Note: the PDK is modified. The flow below ran on ASAP7 with modified .lib files, in which the cells' delays, pin capacitances and power were randomly rescaled. The results are therefore not those of the original ASAP7. The other PDK files (.lef, .gds, wire RC) are unchanged.

File: src/rtl/inst_fetch_memory_pkg.sv
// Shared encodings for the instruction-fetch memory: FSM states and fault causes.
package inst_fetch_memory_pkg;

  typedef enum logic [1:0] {
    ST_IDLE = 2'd0,
    ST_LOAD = 2'd1,
    ST_WAIT = 2'd2,
    ST_RESP = 2'd3
  } fetch_state_e;

  typedef enum logic [1:0] {
    FAULT_NONE  = 2'd0,
    FAULT_RANGE = 2'd1,
    FAULT_ALIGN = 2'd2
  } fault_cause_e;

  // Wide enough for READ_LAT up to 4 (at most two extra WAIT cycles).
  localparam int unsigned WAIT_CNT_W = 2;

  // Range faults win over alignment faults when both apply.
  function automatic fault_cause_e fetch_cause(input logic range_bad, input logic align_bad);
    fault_cause_e cause;
    cause = FAULT_NONE;
    if (range_bad) begin
      cause = FAULT_RANGE;
    end else if (align_bad) begin
      cause = FAULT_ALIGN;
    end
    return cause;
  endfunction

endpackage

File: src/rtl/inst_fetch_memory_byte_ram.sv
// Byte-wide storage: one write port, WORD_BYTES-wide combinational big-endian read.
module byte_ram #(
  parameter int BYTE_W     = 8,
  parameter int WORD_BYTES = 4,
  parameter int DEPTH      = 256,
  parameter int ADR_W      = 32,
  parameter int IDX_W      = (DEPTH > 1) ? $clog2(DEPTH) : 1
) (
  input  logic                         clk,
  input  logic                         we,
  input  logic [IDX_W-1:0]             waddr,
  input  logic [BYTE_W-1:0]            wdata,
  input  logic [ADR_W-1:0]             raddr,
  output logic [WORD_BYTES*BYTE_W-1:0] rdata
);

  logic [BYTE_W-1:0] mem [DEPTH];

  always_ff @(posedge clk) begin
    if (we) begin
      mem[waddr] <= wdata;
    end
  end

  // Lanes past the end read as zero so an out-of-range word never indexes outside mem.
  for (genvar gi = 0; gi < WORD_BYTES; gi++) begin : g_lane
    logic [ADR_W:0] lane_adr;
    assign lane_adr = {1'b0, raddr} + (ADR_W+1)'(gi);
    assign rdata[(WORD_BYTES-1-gi)*BYTE_W +: BYTE_W] =
      (lane_adr < (ADR_W+1)'(DEPTH)) ? mem[lane_adr[IDX_W-1:0]] : '0;
  end

endmodule

File: src/rtl/inst_fetch_memory.sv
// Instruction fetch memory: byte-programmable store with a latency-configurable,
// flushable fetch port that reports range/alignment faults.
module inst_fetch_memory
  import inst_fetch_memory_pkg::*;
#(
  parameter int BYTE_W      = 8,
  parameter int WORD_BYTES  = 4,
  parameter int DEPTH       = 256,
  parameter int ADR_W       = 32,
  parameter int READ_LAT    = 1,
  parameter int ALIGN_CHECK = 1
) (
  input  logic                         clk,
  input  logic                         rst_n,
  input  logic                         load_mode,
  input  logic                         load_we,
  input  logic [ADR_W-1:0]             load_adr,
  input  logic [BYTE_W-1:0]            load_byte,
  input  logic                         req_valid,
  output logic                         req_ready,
  input  logic [ADR_W-1:0]             req_adr,
  output logic                         rsp_valid,
  input  logic                         rsp_ready,
  output logic [WORD_BYTES*BYTE_W-1:0] rsp_instr,
  output logic                         rsp_fault,
  input  logic                         flush
);

  localparam int WORD_W = WORD_BYTES * BYTE_W;
  localparam int IDX_W  = (DEPTH > 1) ? $clog2(DEPTH) : 1;
  localparam logic [WAIT_CNT_W-1:0] WAIT_INIT =
    (READ_LAT > 1) ? WAIT_CNT_W'(READ_LAT - 2) : '0;

  fetch_state_e            state_q, state_d;
  logic [WAIT_CNT_W-1:0]   wait_cnt_q, wait_cnt_d;
  logic                    rsp_valid_q, rsp_valid_d;
  logic                    rsp_fault_q, rsp_fault_d;
  logic [WORD_W-1:0]       rsp_instr_q, rsp_instr_d;
  logic                    pend_fault_q, pend_fault_d;
  logic [WORD_W-1:0]       pend_instr_q, pend_instr_d;

  logic                    ram_we;
  logic [WORD_W-1:0]       ram_rdata;
  logic [ADR_W:0]          req_end;
  logic                    range_bad;
  logic                    align_bad;
  fault_cause_e            req_cause;
  logic                    req_fault;
  logic [WORD_W-1:0]       req_word;
  logic                    accept;

  // Writes beyond the store are dropped rather than aliased.
  assign ram_we = (state_q == ST_LOAD) && load_we &&
                  ({1'b0, load_adr} < (ADR_W+1)'(DEPTH));

  byte_ram #(
    .BYTE_W     (BYTE_W),
    .WORD_BYTES (WORD_BYTES),
    .DEPTH      (DEPTH),
    .ADR_W      (ADR_W),
    .IDX_W      (IDX_W)
  ) u_byte_ram (
    .clk   (clk),
    .we    (ram_we),
    .waddr (load_adr[IDX_W-1:0]),
    .wdata (load_byte),
    .raddr (req_adr),
    .rdata (ram_rdata)
  );

  // End address is formed one bit wider so addresses near 2^ADR_W cannot wrap.
  assign req_end   = {1'b0, req_adr} + (ADR_W+1)'(WORD_BYTES);
  assign range_bad = req_end > (ADR_W+1)'(DEPTH);
  assign align_bad = (ALIGN_CHECK != 0) && ((req_adr % ADR_W'(WORD_BYTES)) != '0);
  assign req_cause = fetch_cause(range_bad, align_bad);
  assign req_fault = (req_cause != FAULT_NONE);
  assign req_word  = req_fault ? '0 : ram_rdata;

  assign req_ready = (state_q == ST_IDLE) && !load_mode && !flush;
  assign accept    = req_valid && req_ready;

  always_comb begin
    state_d      = state_q;
    wait_cnt_d   = wait_cnt_q;
    rsp_valid_d  = rsp_valid_q;
    rsp_fault_d  = rsp_fault_q;
    rsp_instr_d  = rsp_instr_q;
    pend_fault_d = pend_fault_q;
    pend_instr_d = pend_instr_q;

    case (state_q)
      ST_IDLE: begin
        if (load_mode) begin
          state_d = ST_LOAD;
        end else if (accept) begin
          // The word is snapshotted here so later stores cannot alter it.
          pend_fault_d = req_fault;
          pend_instr_d = req_word;
          if (READ_LAT <= 1) begin
            state_d     = ST_RESP;
            rsp_valid_d = 1'b1;
            rsp_fault_d = req_fault;
            rsp_instr_d = req_word;
          end else begin
            state_d    = ST_WAIT;
            wait_cnt_d = WAIT_INIT;
          end
        end
      end

      ST_LOAD: begin
        if (!load_mode) begin
          state_d = ST_IDLE;
        end
      end

      ST_WAIT: begin
        if (flush) begin
          state_d    = ST_IDLE;
          wait_cnt_d = '0;
        end else if (wait_cnt_q == '0) begin
          state_d     = ST_RESP;
          rsp_valid_d = 1'b1;
          rsp_fault_d = pend_fault_q;
          rsp_instr_d = pend_instr_q;
        end else begin
          wait_cnt_d = wait_cnt_q - 1'b1;
        end
      end

      ST_RESP: begin
        if (flush || rsp_ready) begin
          state_d     = ST_IDLE;
          rsp_valid_d = 1'b0;
          rsp_fault_d = 1'b0;
          rsp_instr_d = '0;
        end
      end

      default: begin
        state_d = ST_IDLE;
      end
    endcase
  end

  always_ff @(posedge clk or negedge rst_n) begin
    if (!rst_n) begin
      state_q      <= ST_IDLE;
      wait_cnt_q   <= '0;
      rsp_valid_q  <= 1'b0;
      rsp_fault_q  <= 1'b0;
      rsp_instr_q  <= '0;
      pend_fault_q <= 1'b0;
      pend_instr_q <= '0;
    end else begin
      state_q      <= state_d;
      wait_cnt_q   <= wait_cnt_d;
      rsp_valid_q  <= rsp_valid_d;
      rsp_fault_q  <= rsp_fault_d;
      rsp_instr_q  <= rsp_instr_d;
      pend_fault_q <= pend_fault_d;
      pend_instr_q <= pend_instr_d;
    end
  end

  assign rsp_valid = rsp_valid_q;
  assign rsp_fault = rsp_fault_q;
  assign rsp_instr = rsp_instr_q;

endmodule

File: config.mk
export PLATFORM = asap7
export DESIGN_NAME = inst_fetch_memory
export DESIGN_NICKNAME = d
export VERILOG_FILES = /design/src/rtl/inst_fetch_memory_pkg.sv /design/src/rtl/inst_fetch_memory_byte_ram.sv /design/src/rtl/inst_fetch_memory.sv
export SDC_FILE = /design/constraint.sdc
export NUM_CORES = 2
export LEC_CHECK = 0
export BC_NLDM_LIB_FILES = /design/modified/asap7sc7p5t_AO_RVT_FF_nldm_211120.lib /design/modified/asap7sc7p5t_INVBUF_RVT_FF_nldm_220122.lib /design/modified/asap7sc7p5t_OA_RVT_FF_nldm_211120.lib /design/modified/asap7sc7p5t_SIMPLE_RVT_FF_nldm_211120.lib /design/modified/asap7sc7p5t_SEQ_RVT_FF_nldm_220123.lib
export BUFFER_PORTS_ARGS = -buffer_cell BUFx2_ASAP7_75t_R
export CAP_MARGIN = 20
export CORE_MARGIN = 1
export CORE_UTILIZATION = 30
export CORNER = BC
export CTS_BUF_LIST = BUFx4_ASAP7_75t_R BUFx8_ASAP7_75t_R
export CTS_CLUSTER_DIAMETER = 25
export DETAILED_ROUTE_END_ITERATION = 6
export GPL_TIMING_DRIVEN = 0
export PLACE_DENSITY = 0.55
export SLEW_MARGIN = 20
export SYNTH_ARGS = -nofsm -noshare
export SYNTH_HDL_FRONTEND = slang
export SYNTH_HIERARCHICAL = 1
export SYNTH_MINIMUM_KEEP_SIZE = 0
export SYNTH_SLANG_ARGS = --single-unit
File: constraint.sdc
# times in ps, capacitances in fF
create_clock -name clk -period 528 [get_ports clk]
set_clock_uncertainty 5 [all_clocks]
set_input_delay 52.8 -clock clk [delete_from_list [all_inputs] [get_ports clk]]
set_output_delay 52.8 -clock clk [all_outputs]
set_load 2 [all_outputs]
File: asap7_excerpts/config.mk
# Some lines of asap7/config.mk
# A value set with ?= is a default, which the design's own settings replace.
export DONT_USE_CELLS          = *x1p*_ASAP7* *xp*_ASAP7*
export DONT_USE_CELLS          += SDF* ICG*
export IO_PLACER_H             ?= M4
export IO_PLACER_V             ?= M5
export MIN_ROUTING_LAYER       ?= M2
export MIN_CLK_ROUTING_LAYER   ?= M4
export MAX_ROUTING_LAYER       ?= M7
File: asap7_excerpts/tech.lef
# Some lines of asap7/lef/asap7_tech_1x_201209.lef
LAYER M1
  TYPE ROUTING ;
  DIRECTION VERTICAL ;
  PITCH 0.036 ;
  WIDTH 0.018 ;
END M1
LAYER M2
  TYPE ROUTING ;
  DIRECTION HORIZONTAL ;
  WIDTH 0.018 ;
  PITCH 0.045 0.036 ;
END M2
LAYER M3
  TYPE ROUTING ;
  DIRECTION VERTICAL ;
  PITCH 0.036 ;
  WIDTH 0.018 ;
END M3
LAYER M4
  TYPE ROUTING ;
  DIRECTION HORIZONTAL ;
  PITCH 0.048 ;
  WIDTH 0.024 ;
END M4
LAYER M5
  TYPE ROUTING ;
  DIRECTION VERTICAL ;
  PITCH 0.048 ;
  WIDTH 0.024 ;
END M5
LAYER M6
  TYPE ROUTING ;
  DIRECTION HORIZONTAL ;
  PITCH 0.064 ;
  WIDTH 0.032 ;
END M6
LAYER M7
  TYPE ROUTING ;
  DIRECTION VERTICAL ;
  PITCH 0.064 ;
  WIDTH 0.032 ;
  TYPE ROUTING ;
  DIRECTION VERTICAL ;
END M7
# Some lines of asap7/lef/asap7sc7p5t_28_R_1x_220121a.lef
SITE asap7sc7p5t
  CLASS CORE ;
  SIZE 0.054 BY 0.270 ;
END asap7sc7p5t
File: asap7_excerpts/setRC.tcl
# Some lines of asap7/setRC.tcl
# kohm/um and fF/um, for estimates until the routed wires are extracted.
set_layer_rc -layer M2 -resistance 4.62311E-02 -capacitance 1.84542E-01
set_layer_rc -layer M3 -resistance 3.63251E-02 -capacitance 1.53955E-01
set_layer_rc -layer M4 -resistance 2.03083E-02 -capacitance 1.89434E-01
set_layer_rc -layer M5 -resistance 1.93005E-02 -capacitance 1.71593E-01
set_layer_rc -layer M6 -resistance 1.18619E-02 -capacitance 1.76146E-01
set_layer_rc -layer M7 -resistance 1.25311E-02 -capacitance 1.47030E-01
set_wire_rc -signal -resistance 3.23151E-02 -capacitance 1.73323E-01
set_wire_rc -clock -resistance 5.13971E-02 -capacitance 1.44549E-01
File: asap7_excerpts/modified/cells.lib
/* modified .lib: these are not the original PDK's values */
/* An excerpt, not the whole library; the values are the modified ones that the flow read. It holds,
   for a selection of cell families, the type with the most total area after synthesis. Some cells
   of the worst setup path after synthesis are included. Some of that path's arcs have their delay
   table, with only the index points near the path's slews and loads. Of an arc's conditions, only
   those that set its delay on the path are kept. The other tables are samples, cut to their first
   index points. Units and nominal conditions, the same in each file, are given once. Other cells,
   attributes and tables are omitted. */
/* /design/modified/asap7sc7p5t_AO_RVT_FF_nldm_211120.lib (modified) */
library (asap7sc7p5t_AO_RVT_FF_nldm_211120) {
  delay_model : table_lookup;
  capacitive_load_unit (1,ff);
  leakage_power_unit : "1pW";
  time_unit : "1ps";
  voltage_unit : "1V";
  nom_voltage : 0.77;
  lu_table_template (delay_template_7x7_x1) {
    variable_1 : input_net_transition;
    variable_2 : total_output_net_capacitance;
  }
  power_lut_template (power_template_7x7_x1) {
    variable_1 : input_transition_time;
    variable_2 : total_output_net_capacitance;
  }
  cell (AO21x1_ASAP7_75t_R) {
    area : 0.08748;
    leakage_power () {
      value : 94.3174;
    }
    pin (Y) {
      direction : output;
      function : "(A1 * A2) + (B)";
      timing () {
        related_pin : "A1";
        timing_sense : positive_unate;
        timing_type : combinational;
        cell_rise (delay_template_7x7_x1) {
          index_1 ("5, 10, 20");
          index_2 ("0.72, 1.44, 2.88");
          values ( \
            "6.89108, 8.16234, 10.4394", \
            "7.38175, 8.65508, 10.9291", \
            "8.19414, 9.49077, 11.789" \
          );
        }
      }
      internal_power () {
        related_pin : "B";
        when : "(!A1 * !A2)";
        rise_power (power_template_7x7_x1) {
          index_1 ("5, 10");
          index_2 ("0.72, 1.44");
          values ( \
            "0.0934222, 0.0978173", \
            "0.0889365, 0.092553" \
          );
        }
      }
    }
    pin (A1) {
      direction : input;
      capacitance : 0.489806;
    }
    pin (A2) {
      direction : input;
      capacitance : 0.500997;
    }
    pin (B) {
      direction : input;
      capacitance : 0.501226;
    }
  }
}
/* /design/modified/asap7sc7p5t_INVBUF_RVT_FF_nldm_220122.lib (modified) */
library (asap7sc7p5t_INVBUF_RVT_FF_nldm_211120) {
  lu_table_template (delay_template_7x7_x1) {
    variable_1 : input_net_transition;
    variable_2 : total_output_net_capacitance;
  }
  cell (BUFx2_ASAP7_75t_R) {
    area : 0.0729;
    leakage_power () {
      value : 180.046;
    }
    pin (Y) {
      direction : output;
      function : "A";
    }
    pin (A) {
      direction : input;
      capacitance : 0.444322;
    }
  }
  cell (BUFx3_ASAP7_75t_R) {
    area : 0.08748;
    pin (Y) {
      direction : output;
      function : "A";
      timing () {
        related_pin : "A";
        timing_sense : positive_unate;
        timing_type : combinational;
        cell_rise (delay_template_7x7_x1) {
          index_1 ("5, 10");
          index_2 ("1.44, 2.88, 5.76");
          values ( \
            "6.4955, 7.43159, 9.05436", \
            "7.35157, 8.27546, 9.89206" \
          );
        }
      }
    }
    pin (A) {
      direction : input;
      capacitance : 0.534005;
    }
  }
  cell (INVx1_ASAP7_75t_R) {
    area : 0.04374;
    leakage_power () {
      value : 41.7487;
    }
    pin (Y) {
      direction : output;
      function : "!A";
      timing () {
        related_pin : "A";
        timing_sense : negative_unate;
        timing_type : combinational;
        cell_rise (delay_template_7x7_x1) {
          index_1 ("5, 10, 20");
          index_2 ("0.72, 1.44");
          values ( \
            "4.01549, 5.54232", \
            "5.15819, 6.84248", \
            "6.77535, 9.01259" \
          );
        }
      }
    }
    pin (A) {
      direction : input;
      capacitance : 0.485438;
    }
  }
}
/* /design/modified/asap7sc7p5t_OA_RVT_FF_nldm_211120.lib (modified) */
library (asap7sc7p5t_OA_RVT_FF_nldm_211120) {
  lu_table_template (delay_template_7x7_x1) {
    variable_1 : input_net_transition;
    variable_2 : total_output_net_capacitance;
  }
  power_lut_template (power_template_7x7_x1) {
    variable_1 : input_transition_time;
    variable_2 : total_output_net_capacitance;
  }
  cell (OA211x2_ASAP7_75t_R) {
    area : 0.11664;
    leakage_power () {
      value : 156.015;
    }
    pin (Y) {
      direction : output;
      function : "(A1 * B * C) + (A2 * B * C)";
      internal_power () {
        related_pin : "C";
        when : "(!A1 * A2 * B)";
        rise_power (power_template_7x7_x1) {
          index_1 ("5, 10");
          index_2 ("1.44, 2.88, 5.76");
          values ( \
            "0.282989, 0.290387, 0.301773", \
            "0.280365, 0.287512, 0.298997" \
          );
        }
      }
    }
    pin (A1) {
      direction : input;
      capacitance : 0.373405;
    }
    pin (A2) {
      direction : input;
      capacitance : 0.393589;
    }
    pin (B) {
      direction : input;
      capacitance : 0.301542;
    }
    pin (C) {
      direction : input;
      capacitance : 0.30861;
    }
  }
  cell (OA21x2_ASAP7_75t_R) {
    area : 0.10206;
    pin (Y) {
      direction : output;
      function : "(A1 * B) + (A2 * B)";
      timing () {
        related_pin : "B";
        timing_sense : positive_unate;
        timing_type : combinational;
        when : "(A1 * !A2)";
        cell_rise (delay_template_7x7_x1) {
          index_1 ("10, 20, 40");
          index_2 ("1.44, 2.88, 5.76");
          values ( \
            "10.7974, 12.4034, 15.1622", \
            "11.9269, 13.5307, 16.2917", \
            "13.6792, 15.3248, 18.1269" \
          );
        }
      }
    }
    pin (A1) {
      direction : input;
      capacitance : 0.426666;
    }
    pin (A2) {
      direction : input;
      capacitance : 0.447458;
    }
    pin (B) {
      direction : input;
      capacitance : 0.439061;
    }
  }
}
/* /design/modified/asap7sc7p5t_SIMPLE_RVT_FF_nldm_211120.lib (modified) */
library (asap7sc7p5t_SIMPLE_RVT_FF_nldm_250407) {
  lu_table_template (delay_template_7x7) {
    variable_1 : input_net_transition;
    variable_2 : total_output_net_capacitance;
  }
  cell (AND3x1_ASAP7_75t_R) {
    area : 0.08748;
    cell_leakage_power : 93.4993;
    leakage_power () {
      value : 93.4993;
    }
    pin (Y) {
      direction : output;
      function : "(A * B * C)";
    }
    pin (A) {
      direction : input;
      capacitance : 0.470392;
    }
    pin (B) {
      direction : input;
      capacitance : 0.440962;
    }
    pin (C) {
      direction : input;
      capacitance : 0.4647;
    }
  }
  cell (AND3x4_ASAP7_75t_R) {
    area : 0.20412;
    pin (Y) {
      direction : output;
      function : "(A * B * C)";
      timing () {
        related_pin : "B";
        timing_sense : positive_unate;
        timing_type : combinational;
        cell_rise (delay_template_7x7) {
          index_1 ("5, 10");
          index_2 ("2.88, 5.76");
          values ( \
            "11.3496, 13.0033", \
            "11.9899, 13.6422" \
          );
        }
      }
    }
    pin (A) {
      direction : input;
      capacitance : 0.781387;
    }
    pin (B) {
      direction : input;
      capacitance : 0.749311;
    }
    pin (C) {
      direction : input;
      capacitance : 0.774857;
    }
  }
  cell (AND4x1_ASAP7_75t_R) {
    area : 0.10206;
    pin (Y) {
      direction : output;
      function : "(A * B * C * D)";
      timing () {
        related_pin : "C";
        timing_sense : positive_unate;
        timing_type : combinational;
        cell_rise (delay_template_7x7) {
          index_1 ("5, 10, 20");
          index_2 ("2.88, 5.76, 11.52");
          values ( \
            "16.216, 20.9142, 29.6162", \
            "16.6328, 21.3352, 30.0337", \
            "17.4312, 22.1385, 30.8373" \
          );
        }
      }
    }
    pin (A) {
      direction : input;
      capacitance : 0.473465;
    }
    pin (B) {
      direction : input;
      capacitance : 0.441978;
    }
    pin (C) {
      direction : input;
      capacitance : 0.44072;
    }
    pin (D) {
      direction : input;
      capacitance : 0.45364;
    }
  }
  cell (AND5x2_ASAP7_75t_R) {
    area : 0.2916;
    pin (Y) {
      direction : output;
      function : "(A * B * C * D * E)";
      timing () {
        related_pin : "C";
        timing_sense : positive_unate;
        timing_type : combinational;
        cell_rise (delay_template_7x7) {
          index_1 ("5, 10, 20, 40");
          index_2 ("5.76, 11.52");
          values ( \
            "19.3091, 24.4043", \
            "19.8619, 24.9402", \
            "20.8064, 25.8872", \
            "22.391, 27.5242" \
          );
        }
      }
    }
    pin (A) {
      direction : input;
      capacitance : 0.782374;
    }
    pin (B) {
      direction : input;
      capacitance : 0.747792;
    }
    pin (C) {
      direction : input;
      capacitance : 0.770681;
    }
    pin (D) {
      direction : input;
      capacitance : 0.746705;
    }
    pin (E) {
      direction : input;
      capacitance : 0.738266;
    }
  }
  cell (NAND2x1_ASAP7_75t_R) {
    area : 0.08748;
    cell_leakage_power : 88.3576;
    leakage_power () {
      value : 88.3576;
    }
    pin (Y) {
      direction : output;
      function : "(!A) + (!B)";
      timing () {
        related_pin : "A";
        timing_sense : negative_unate;
        timing_type : combinational;
        cell_rise (delay_template_7x7) {
          index_1 ("5, 10, 20");
          index_2 ("0.72, 1.44");
          values ( \
            "6.4366, 8.09848", \
            "7.797, 9.46881", \
            "10.2043, 12.1934" \
          );
        }
      }
    }
    pin (A) {
      direction : input;
      capacitance : 0.701337;
    }
    pin (B) {
      direction : input;
      capacitance : 0.702357;
    }
  }
  cell (NOR2x1_ASAP7_75t_R) {
    area : 0.08748;
    cell_leakage_power : 93.5807;
    leakage_power () {
      value : 93.5807;
    }
    pin (Y) {
      direction : output;
      function : "(!A * !B)";
      timing () {
        related_pin : "A";
        timing_sense : negative_unate;
        timing_type : combinational;
        cell_rise (delay_template_7x7) {
          index_1 ("5, 10, 20");
          index_2 ("0.72, 1.44, 2.88");
          values ( \
            "3.91273, 5.00209, 7.13275", \
            "4.61554, 5.73967, 7.88099", \
            "5.52098, 6.86126, 9.24061" \
          );
        }
      }
    }
    pin (A) {
      direction : input;
      capacitance : 0.751714;
    }
    pin (B) {
      direction : input;
      capacitance : 0.761891;
    }
  }
  cell (OR3x1_ASAP7_75t_R) {
    area : 0.08748;
    cell_leakage_power : 99.7452;
    leakage_power () {
      value : 99.7452;
    }
    pin (Y) {
      direction : output;
      function : "(A) + (B) + (C)";
      timing () {
        related_pin : "A";
        timing_sense : positive_unate;
        timing_type : combinational;
        cell_rise (delay_template_7x7) {
          index_1 ("5, 10, 20");
          index_2 ("0.72, 1.44");
          values ( \
            "5.99132, 7.23966", \
            "6.83532, 8.08524", \
            "7.98816, 9.25608" \
          );
        }
      }
    }
    pin (A) {
      direction : input;
      capacitance : 0.457587;
    }
    pin (B) {
      direction : input;
      capacitance : 0.429231;
    }
    pin (C) {
      direction : input;
      capacitance : 0.452388;
    }
  }
  cell (TIEHIx1_ASAP7_75t_R) {
    area : 0.04374;
    cell_leakage_power : 1.53943;
    leakage_power () {
      value : 1.53943;
    }
    pin (H) {
      direction : output;
      function : "1";
    }
  }
  cell (XNOR2x1_ASAP7_75t_R) {
    area : 0.17496;
    pin (Y) {
      direction : output;
      function : "(A * B) + (!A * !B)";
      timing () {
        related_pin : "B";
        timing_sense : positive_unate;
        timing_type : combinational;
        when : "A";
        cell_rise (delay_template_7x7) {
          index_1 ("5, 10");
          index_2 ("0.72, 1.44");
          values ( \
            "13.8925, 15.2952", \
            "14.7901, 16.1884" \
          );
        }
      }
    }
    pin (A) {
      direction : input;
      capacitance : 1.12642;
    }
    pin (B) {
      direction : input;
      capacitance : 1.13849;
    }
  }
  cell (XNOR2x2_ASAP7_75t_R) {
    area : 0.16038;
    cell_leakage_power : 243.897;
    leakage_power () {
      value : 243.897;
    }
    pin (Y) {
      direction : output;
      function : "(A * B) + (!A * !B)";
    }
    pin (A) {
      direction : input;
      capacitance : 0.725101;
    }
    pin (B) {
      direction : input;
      capacitance : 0.679608;
    }
  }
}
/* /design/modified/asap7sc7p5t_SEQ_RVT_FF_nldm_220123.lib (modified) */
library (asap7sc7p5t_SEQ_RVT_FF_nldm_220123) {
  lu_table_template (delay_template_7x7) {
    variable_1 : input_net_transition;
    variable_2 : total_output_net_capacitance;
  }
  power_lut_template (passive_power_template_7x1) {
    variable_1 : input_transition_time;
  }
  cell (DFFHQNx1_ASAP7_75t_R) {
    area : 0.2916;
    leakage_power () {
      value : 287.833;
    }
    pin (QN) {
      direction : output;
      function : "IQN";
      timing () {
        related_pin : "CLK";
        timing_sense : non_unate;
        timing_type : rising_edge;
        cell_rise (delay_template_7x7) {
          index_1 ("5, 10");
          index_2 ("0.72, 1.44, 2.88");
          values ( \
            "19.5778, 21.51, 24.6691", \
            "20.4901, 22.3992, 25.5619" \
          );
        }
      }
    }
    pin (CLK) {
      direction : input;
      capacitance : 0.381067;
      internal_power () {
        when : "(!D * !QN)";
        fall_power (passive_power_template_7x1) {
          index_1 ("5, 10");
          values ( \
            "0.562052, 0.557515" \
          );
        }
      }
    }
    pin (D) {
      direction : input;
      capacitance : 0.453585;
    }
    ff (IQN,IQNN) {
      clocked_on : "CLK";
      next_state : "!D";
    }
  }
}
The following results are with the modified .lib, not the original.
# After elaboration in Yosys (flattened, before gate mapping)
# Memories as Yosys holds them, arrays and structs flattened.
# Index checks and enable logic that the tools add are counted.
# classes
eq_ne,12
n_div,0
n_bitwise,1
multipliers,0
shift,0
add_sub_neg,5
n_mux,35
order_cmp,6
reduce_logical,17
# op_table
op,count
$mux W32,6
$lt A33 B9 Y1 const B,3
$pmux W32 S3,1
$add A32 B2 Y33 const B,2
$lt A32 B9 Y1 const B,2
$add A32 B1 Y33 const B,1
$add A32 B3 Y33 const B,1
$gt A33 B9 Y1 const B,1
$mux W8,4
$reduce_bool A32 Y1,1
$mux W2,10
$ne A2 B2 Y1 const B,7
$mux W1,11
$pmux W2 S4,1
$ne A3 B3 Y1 const B,2
$pmux W1 S3,2
$reduce_and A6 Y1,1
$logic_and A1 B1 Y1,5
$eq A2 B2 Y1 const B,2
$logic_not A2 Y1,2
$reduce_and A4 Y1,1
$reduce_and A3 Y1,1
$reduce_bool A3 Y1,1
$eq A2 B1 Y1 const B,1
other kinds (6),7
# word_totals
in_bits,79
memories,1
register_bits,71
ram_bits,2048
latchBits,0
output_inout_bits,35
rom_bits,0
# mem_list
memory,depth,word_bits,rd,rd_clocked_by_memory_dff,wr,line,rtl
u_byte_ram.mem,256,8,4,0,1,inst_fetch_memory_byte_ram.sv:17,logic [BYTE_W-1:0] mem [DEPTH];

# Depth between registers and ports, before layout
# depth
ltp_word,8
mapped_depth,19

# Hierarchy
# Netlist, hierarchy kept.
# by_module_without_submodules
module,n_inst,area_per_inst_um2,seq_area_each_um2,cells_each
byte_ram,1,2164.897,597.197,19375
inst_fetch_memory,1,69.794,26.915,532

# Worst setup path after synthesis
# No wires, ideal clock.
# synth_timing
kind,input port to flip-flop
startpoint,in req_adr[5]
endpoint,reg rsp_instr_q[14] (netlist: rsp_instr[14])
setup_ps,8.3
arrival_time_ps,222.1
slack_ps,292.6
cell_stages,14
required_ps,514.7
path_cell_list,BUFx3 > AND5x2 > AND5x2 > AND3x4 > XNOR2x1 > AND5x1 > AND5x1 > AND4x1 > OA21x2 > OA211x2 > BUFx3 > AND4x1 > OA22x2 > BUFx6f
# synth_via
elab_cells_between_ends,12
classes_between,2 x add/sub; 2 x order compare; 6 x mux; 1 x reduce/logical; 1 x memory
# synth_lines
item,line,rtl
from (decl),inst_fetch_memory.sv:21,"input logic [ADR_W-1:0] req_adr,"
$add A32 B2 Y33 (*),inst_fetch_memory_byte_ram.sv:28,"assign lane_adr = {1'b0, raddr} + (ADR_W+1)'(gi);"
$mem_v2 Z256 W8 or $lt A33 B9 Y1 (tied branches),--,
$mux W8 (*),inst_fetch_memory_byte_ram.sv:30,(lane_adr < (ADR_W+1)'(DEPTH)) ? mem[lane_adr[IDX_W-1:0]] : '0;
net ram_rdata[14],inst_fetch_memory.sv:43,logic [WORD_W-1:0] ram_rdata;
$mux W32 (*),inst_fetch_memory.sv:77,assign req_word = req_fault ? '0 : ram_rdata;
$mux W32 (*),inst_fetch_memory.sv:95,end else if (accept) begin
$mux W32 (*),inst_fetch_memory.sv:93,if (load_mode) begin
$pmux W32 S3 (*),inst_fetch_memory.sv:91,case (state_q)
to (signal assigned),inst_fetch_memory.sv:160,rsp_instr_q <= rsp_instr_d;
to (decl),inst_fetch_memory.sv:38,"logic [WORD_W-1:0] rsp_instr_q, rsp_instr_d;"
# Mark *: on every way through the listed nets, which the timed path passes. The rest lies on a longest branch. The select of a mux whose other input is x is not followed.
# A chain may end at the register's enable or synchronous reset.

# Final worst setup path
# layout_timing
startpoint,in req_adr[0]
endpoint,reg rsp_instr_q[21] (netlist: rsp_instr[21])
# layout_via
elab_cells_between_ends,14
classes_between,2 x add/sub; 2 x order compare; 7 x mux; 2 x reduce/logical; 1 x memory
# layout_lines
item,line
$add A32 B1 Y33 (*),inst_fetch_memory_byte_ram.sv:28
$mem_v2 Z256 W8 or $lt A33 B9 Y1 (tied branches),--
$mux W8 (*),inst_fetch_memory_byte_ram.sv:30
net ram_rdata[21],inst_fetch_memory.sv:43
$mux W32 (*),inst_fetch_memory.sv:77
$mux W32 (*),inst_fetch_memory.sv:95
$mux W32 (*),inst_fetch_memory.sv:93
$pmux W32 S3 (*),inst_fetch_memory.sv:91
# Marked as above.

# Cells and area after synthesis, for the excerpt's cell types
# synth_cell_usage
cell_type,count,total_area_um2
DFFHQNx1,2048,597.197
OA211x2,2920,340.589
AO21x1,2985,261.128
NOR2x1,2048,179.159
NAND2x1,1826,159.738
BUFx2,2076,151.340
OR3x1,1202,105.151
INVx1,1513,66.179
OA21x2,584,59.603
AND3x1,591,51.701
AND4x1,159,16.228
XNOR2x2,58,9.302
BUFx3,60,5.249
XNOR2x1,10,1.750
AND5x2,5,1.458
AND3x4,1,0.204
TIEHIx1,1,0.044
types not in the excerpt (27),1820,228.673
all cells,19907,2234.691

# Cell delays on the worst setup path before layout
# No wires, ideal clock.
# synth_launch
kind,input port to flip-flop
port_arrival_ps,52.8
# synth_path_arcs
cell_type,arc,edge_in_out,in_slew_ps,load_cap_fF,cell_delay_ps
BUFx3,A to Y,rise to rise,0.0,4.59,7.6
AND5x2,E to Y,rise to rise,6.9,4.49,19.2
AND5x2,C to Y,rise to rise,11.8,2.78,17.4
AND3x4,B to Y,rise to rise,9.0,1.89,11.3
XNOR2x1,B to Y,rise to rise,4.9,0.38,13.2
AND5x1,B to Y,rise to rise,9.1,0.40,14.8
AND5x1,E to Y,rise to rise,5.9,0.44,16.1
AND4x1,C to Y,rise to rise,6.0,3.07,16.6
OA21x2,B to Y,rise to rise,13.5,0.30,9.9
OA211x2,B to Y,rise to rise,3.5,0.53,11.3
BUFx3,A to Y,rise to rise,4.7,0.85,6.1
AND4x1,B to Y,rise to rise,2.9,0.39,10.4
OA22x2,B1 to Y,rise to rise,4.7,1.03,10.1
BUFx6f,A to Y,rise to rise,4.8,0.46,5.4
# synth_capture
arrival_time_ps,222.1
required_ps,514.7
slack_ps,292.6

The following results are with the modified .lib, not the original.
==> results.md <==
- Die Wd: 88.3 um
- Global-route wire length before repair: 294000 um
- Gate count of the mapped netlist: 19900
- Max-capacitance violation count: 0
- Total global-route track usage: 37.8%
- Worst-case reg-to-reg path depth: 13
- Critical path class: primary input to register
- Number of cells in the design after placement: 21200
- Nature of the critical path endpoint: register
- Power density normalized to cell area: 6420 nW/um^2
- Sequential cell area in the final layout: 624 um^2
- Routed wire per std cell: 12.1 um
- Cell at the root of the clock tree: BUFx8
- Clock buffer depth: 4
- Routability Congestion: 1.07
- Clock tree from TritonCTS: built
- CTS sink count: 2119
- Clock insertion delay at the later pin of the skew report: 75 ps
- Critical path peak fanout: 10
- Detail-routed via count per cell: 14.8
- Ant diodes: 0
- Worst reg-to-reg setup slack: 178 ps
- Fraction of final layout cells sized beyond drive strength 1: 34.8%
- Number of global-route vias before repair: 208000
- CP Data Arrival Time: 571 ps
- Clock edge transition at the registers on the reported setup and hold paths: 7 ps
- Period utilization: 98.6%
- Slew at the pin with the worst max-slew slack: 243 ps
- Layout overhead on the synthesized area: 5.52%
- RSZ-0062 raised after global routing: no
- Number of slew-limit violations in the final report: 0
- Vias after detailed routing: 322000
- Cell variety after synth: 44
- Post-synthesis average cell area: 0.112 um^2
- GR Overflow Total: 0
- Leakage Power: 2430 nW
- Nature of the critical path startpoint: primary input
- Post-detailed-route count of antenna-violating nets: 0
- Run status: finished, violations left
- # port buffers: 105
- Kind of path behind the tightest hold check: register to register
- Number of buffers added for setup after CTS: 0
- Post-cts sizing count: 0
- Post-synth top area cell: DFFHQNx1
- Post-layout instance count excluding filler cells: 21800
- Yosys top cell area share: 26.7%
- Worst Path Required: 579 ps
- Largest cells by area after synthesis: DFFHQNx1 27%, OA211x2 15%, AO21x1 12%, NOR2x1 8.0%, NAND2x1 7.1%
- Fill cell instance count of the final layout: 36900
- Portion of the post-synthesis area used by sequential elements: 27.9%
- Setup_tns: 0 ps
- CTS H-tree lvls: 5
- Shortest period the worst path allows: 521 ps
- Post-route worst hold slack: 17.1 ps
- Nets: 20500
- Initial standard-cell utilization of the core: 30.1%
- Max IR drop VDD: 4110 uV
- Iteration-0 DRC Markers: 18200
- Flip-flop and latch count after synthesis: 2119
- Hold violation total from the final report: 0
- Area enclosed by the die boundary: 7800 um^2
- Top-Level Pins: 114
- Area used by multi-input combinational logic: 1380 um^2
- Instance count along the most critical hold path: 1
- Area inside the core boundary: 7430 um^2
- HPWL after detailed placement: 188000 um
- Warnings, synthesis: 33
- Worst relative slew slack: 24.1%
- Placement row count: 319
- Violated checks: DRC
- Max frequency: 1920 MHz
- Final setup vio count: 0
- Post-detailed-routing wire length: 263000 um
- First-pass iteration count of the detailed router: 7
- CTS Buf Count: 281
- DRC viols: 3
- Area of the mapped netlist: 2230 um^2
- Height of the die: 88.3 um
- Maximum number of pins on one net before global-route repair: 32
-- what timing repair did --
| action | 4_1_cts | 5_1_grt |
|---|---|---|
| hold endpoints to repair | 512 | 0 |
| endpoints found under the setup margin | 0 | 0 |
| hold buffers | 72 | 0 |
-- report_power, final --
| part | switching (mW) | internal [mW] | leakage (nW) | total, mW |
|---|---|---|---|---|
| logic | 4.11 | 1.56 | 1790 | 5.67 |
| clock network | 2.05 | 2.65 | 123 | 4.70 |
| registers | 0.0154 | 4.75 | 512 | 4.77 |
| total | 6.17 | 8.96 | 2430 | 15.1 |
-- cell usage after synthesis --
cell and instances:
BUFx6f 20, NAND2x1 1826, OA211x2 2920, AO22x1 129, AO221x1 210, OR4x1 53
AOI211x1 16, OAI22x1 3, BUFx3 60, AO32x1 103, AOI21x1 342, OA22x2 57
AND4x1 159, TIEHIx1 1, AOI22x1 5, DFFHQNx1 2048, OA31x2 2, AO33x2 53
AO211x2 2, XNOR2x2 58, OA21x2 584, AND2x2 580, NOR3x1 4, AO31x2 2
OA222x2 6, INVx1 1513, AO21x1 2985, OA221x2 1, BUFx2 2076, INVx2 1
OR5x1 5, OA33x2 13, AND5x1 30, AND5x2 5, AND3x1 591, DFFASRHQNx1 71
XNOR2x1 10, NAND3x1 4, NOR2x1 2048, AO222x2 36, AND3x4 1, OR3x1 1202
OAI21x1 23, OR2x2 49
-- state kept, by name, indices dropped and copies added, names as in the netlist --
register        cells
wait_cnt_q          2
u_byte_ram/mem   2048
pend_instr_q       32
state_q             2
pend_fault_q        1
rsp_fault           1
rsp_valid           1
rsp_instr          32
-- kinds of logic (layout without fill, tap and decap cells) --
group	count (synthesis)	count (layout)	share of synthesized area, %
flops	2119	2119	27.9
xor+xnor	68	68	0.495
simple gates	6557	6557	25.9
other cells	1	71	0.00196
buf+inv	3670	4330	10.1
compound gates	7492	7492	35.5
-- layout by cell type, fill, tap and decap left out, types with 6 or more instances in the layout --
cell          instances
AO21x1             2985
OA211x2            2920
BUFx2              2253
NOR2x1             2048
DFFHQNx1           2048
NAND2x1            1826
INVx1              1513
OR3x1              1202
AND3x1              591
OA21x2              584
AND2x2              580
AOI21x1             342
BUFx8               328
AO221x1             210
AND4x1              159
AO22x1              129
AO32x1              103
BUFx4                86
DFFASRHQNx1          71
TIEHIx1              71
BUFx3                60
XNOR2x2              58
OA22x2               57
OR4x1                53
AO33x2               53
OR2x2                49
AO222x2              36
AND5x1               30
INVx2                25
OAI21x1              23
BUFx6f               20
AOI211x1             16
INVx3                15
OA33x2               13
XNOR2x1              10
INVx8                 8
CKINVDCx5p33          8
INVx5                 6
OA222x2               6
-- worst max-delay path: stages --
cell and delay, ps:
BUFx2 6, BUFx3 8, BUFx3 19, BUFx3 19
BUFx2 37, BUFx2 26, BUFx2 36, NAND2x1 25
OAI21x1 43, NOR2x1 51, AO33x2 29, OR3x1 28
AO22x1 18, AND4x1 12, OA22x2 9, BUFx3 6
-- layout make-up --
type | instances | share of cell area (%)
Tie cell | 71 | 0.132
Clock buffer | 414 | 2.81
Buffer | 2156 | 6.76
Multi-Input combinational cell | 14100 | 58.7
Sequential cell | 2119 | 26.5
Timing Repair Buffer | 179 | 0.574
Inverter | 1514 | 2.81
Tap cell | 1119 | 1.38
Clock inverter | 67 | 0.336
-- metal layers --
layer | global-route usage [%] | vias to the layer above | wire length (um)
M7 | 14.4 | - | 13100
M6 | 24.4 | 4783 | 22700
M5 | 35.1 | 11700 | 42900
M4 | 36.7 | 28500 | 53500
M3 | 49.6 | 55100 | 78300
M2 | 49.7 | 150000 | 52800
M1 | - | 71200 | -
-- worst paths after layout --
| path | start | end |
|---|---|---|
| worst max-delay path | req_adr[0] | rsp_instr[21]$_DFFE_PN0P_ |
| max in group asynchronous | rst_n | pend_instr_q[16]$_DFFE_PN0P_ |
| worst min register to register | u_byte_ram/mem[14][4]$_DFFE_PP_ | u_byte_ram/mem[14][4]$_DFFE_PP_ |
| worst max register to register | state_q[1]$_DFFE_PN0P_ | u_byte_ram/mem[105][6]$_DFFE_PP_ |
| min in group asynchronous | rst_n | rsp_instr[26]$_DFFE_PN0P_ |
| worst min-delay path | u_byte_ram/mem[14][4]$_DFFE_PP_ | u_byte_ram/mem[14][4]$_DFFE_PP_ |
-- per-stage QoR --
step / util [%] / setup slack [ps] / total power [mW] / instance area (um^2)
finish: 31.7 / 7.50 / 15.1 / 2360
detailed placement: 30.7 / 50.6 / 9.51 / 2280
global placement: 30.7 / 50.0 / 9.53 / 2280
floorplan: - / 293 / 7.15 / 2240
global route: 31.7 / 100 / 14.5 / 2360
CTS: 31.7 / 133 / 14.1 / 2360
(Power assumes the default switching activity.)
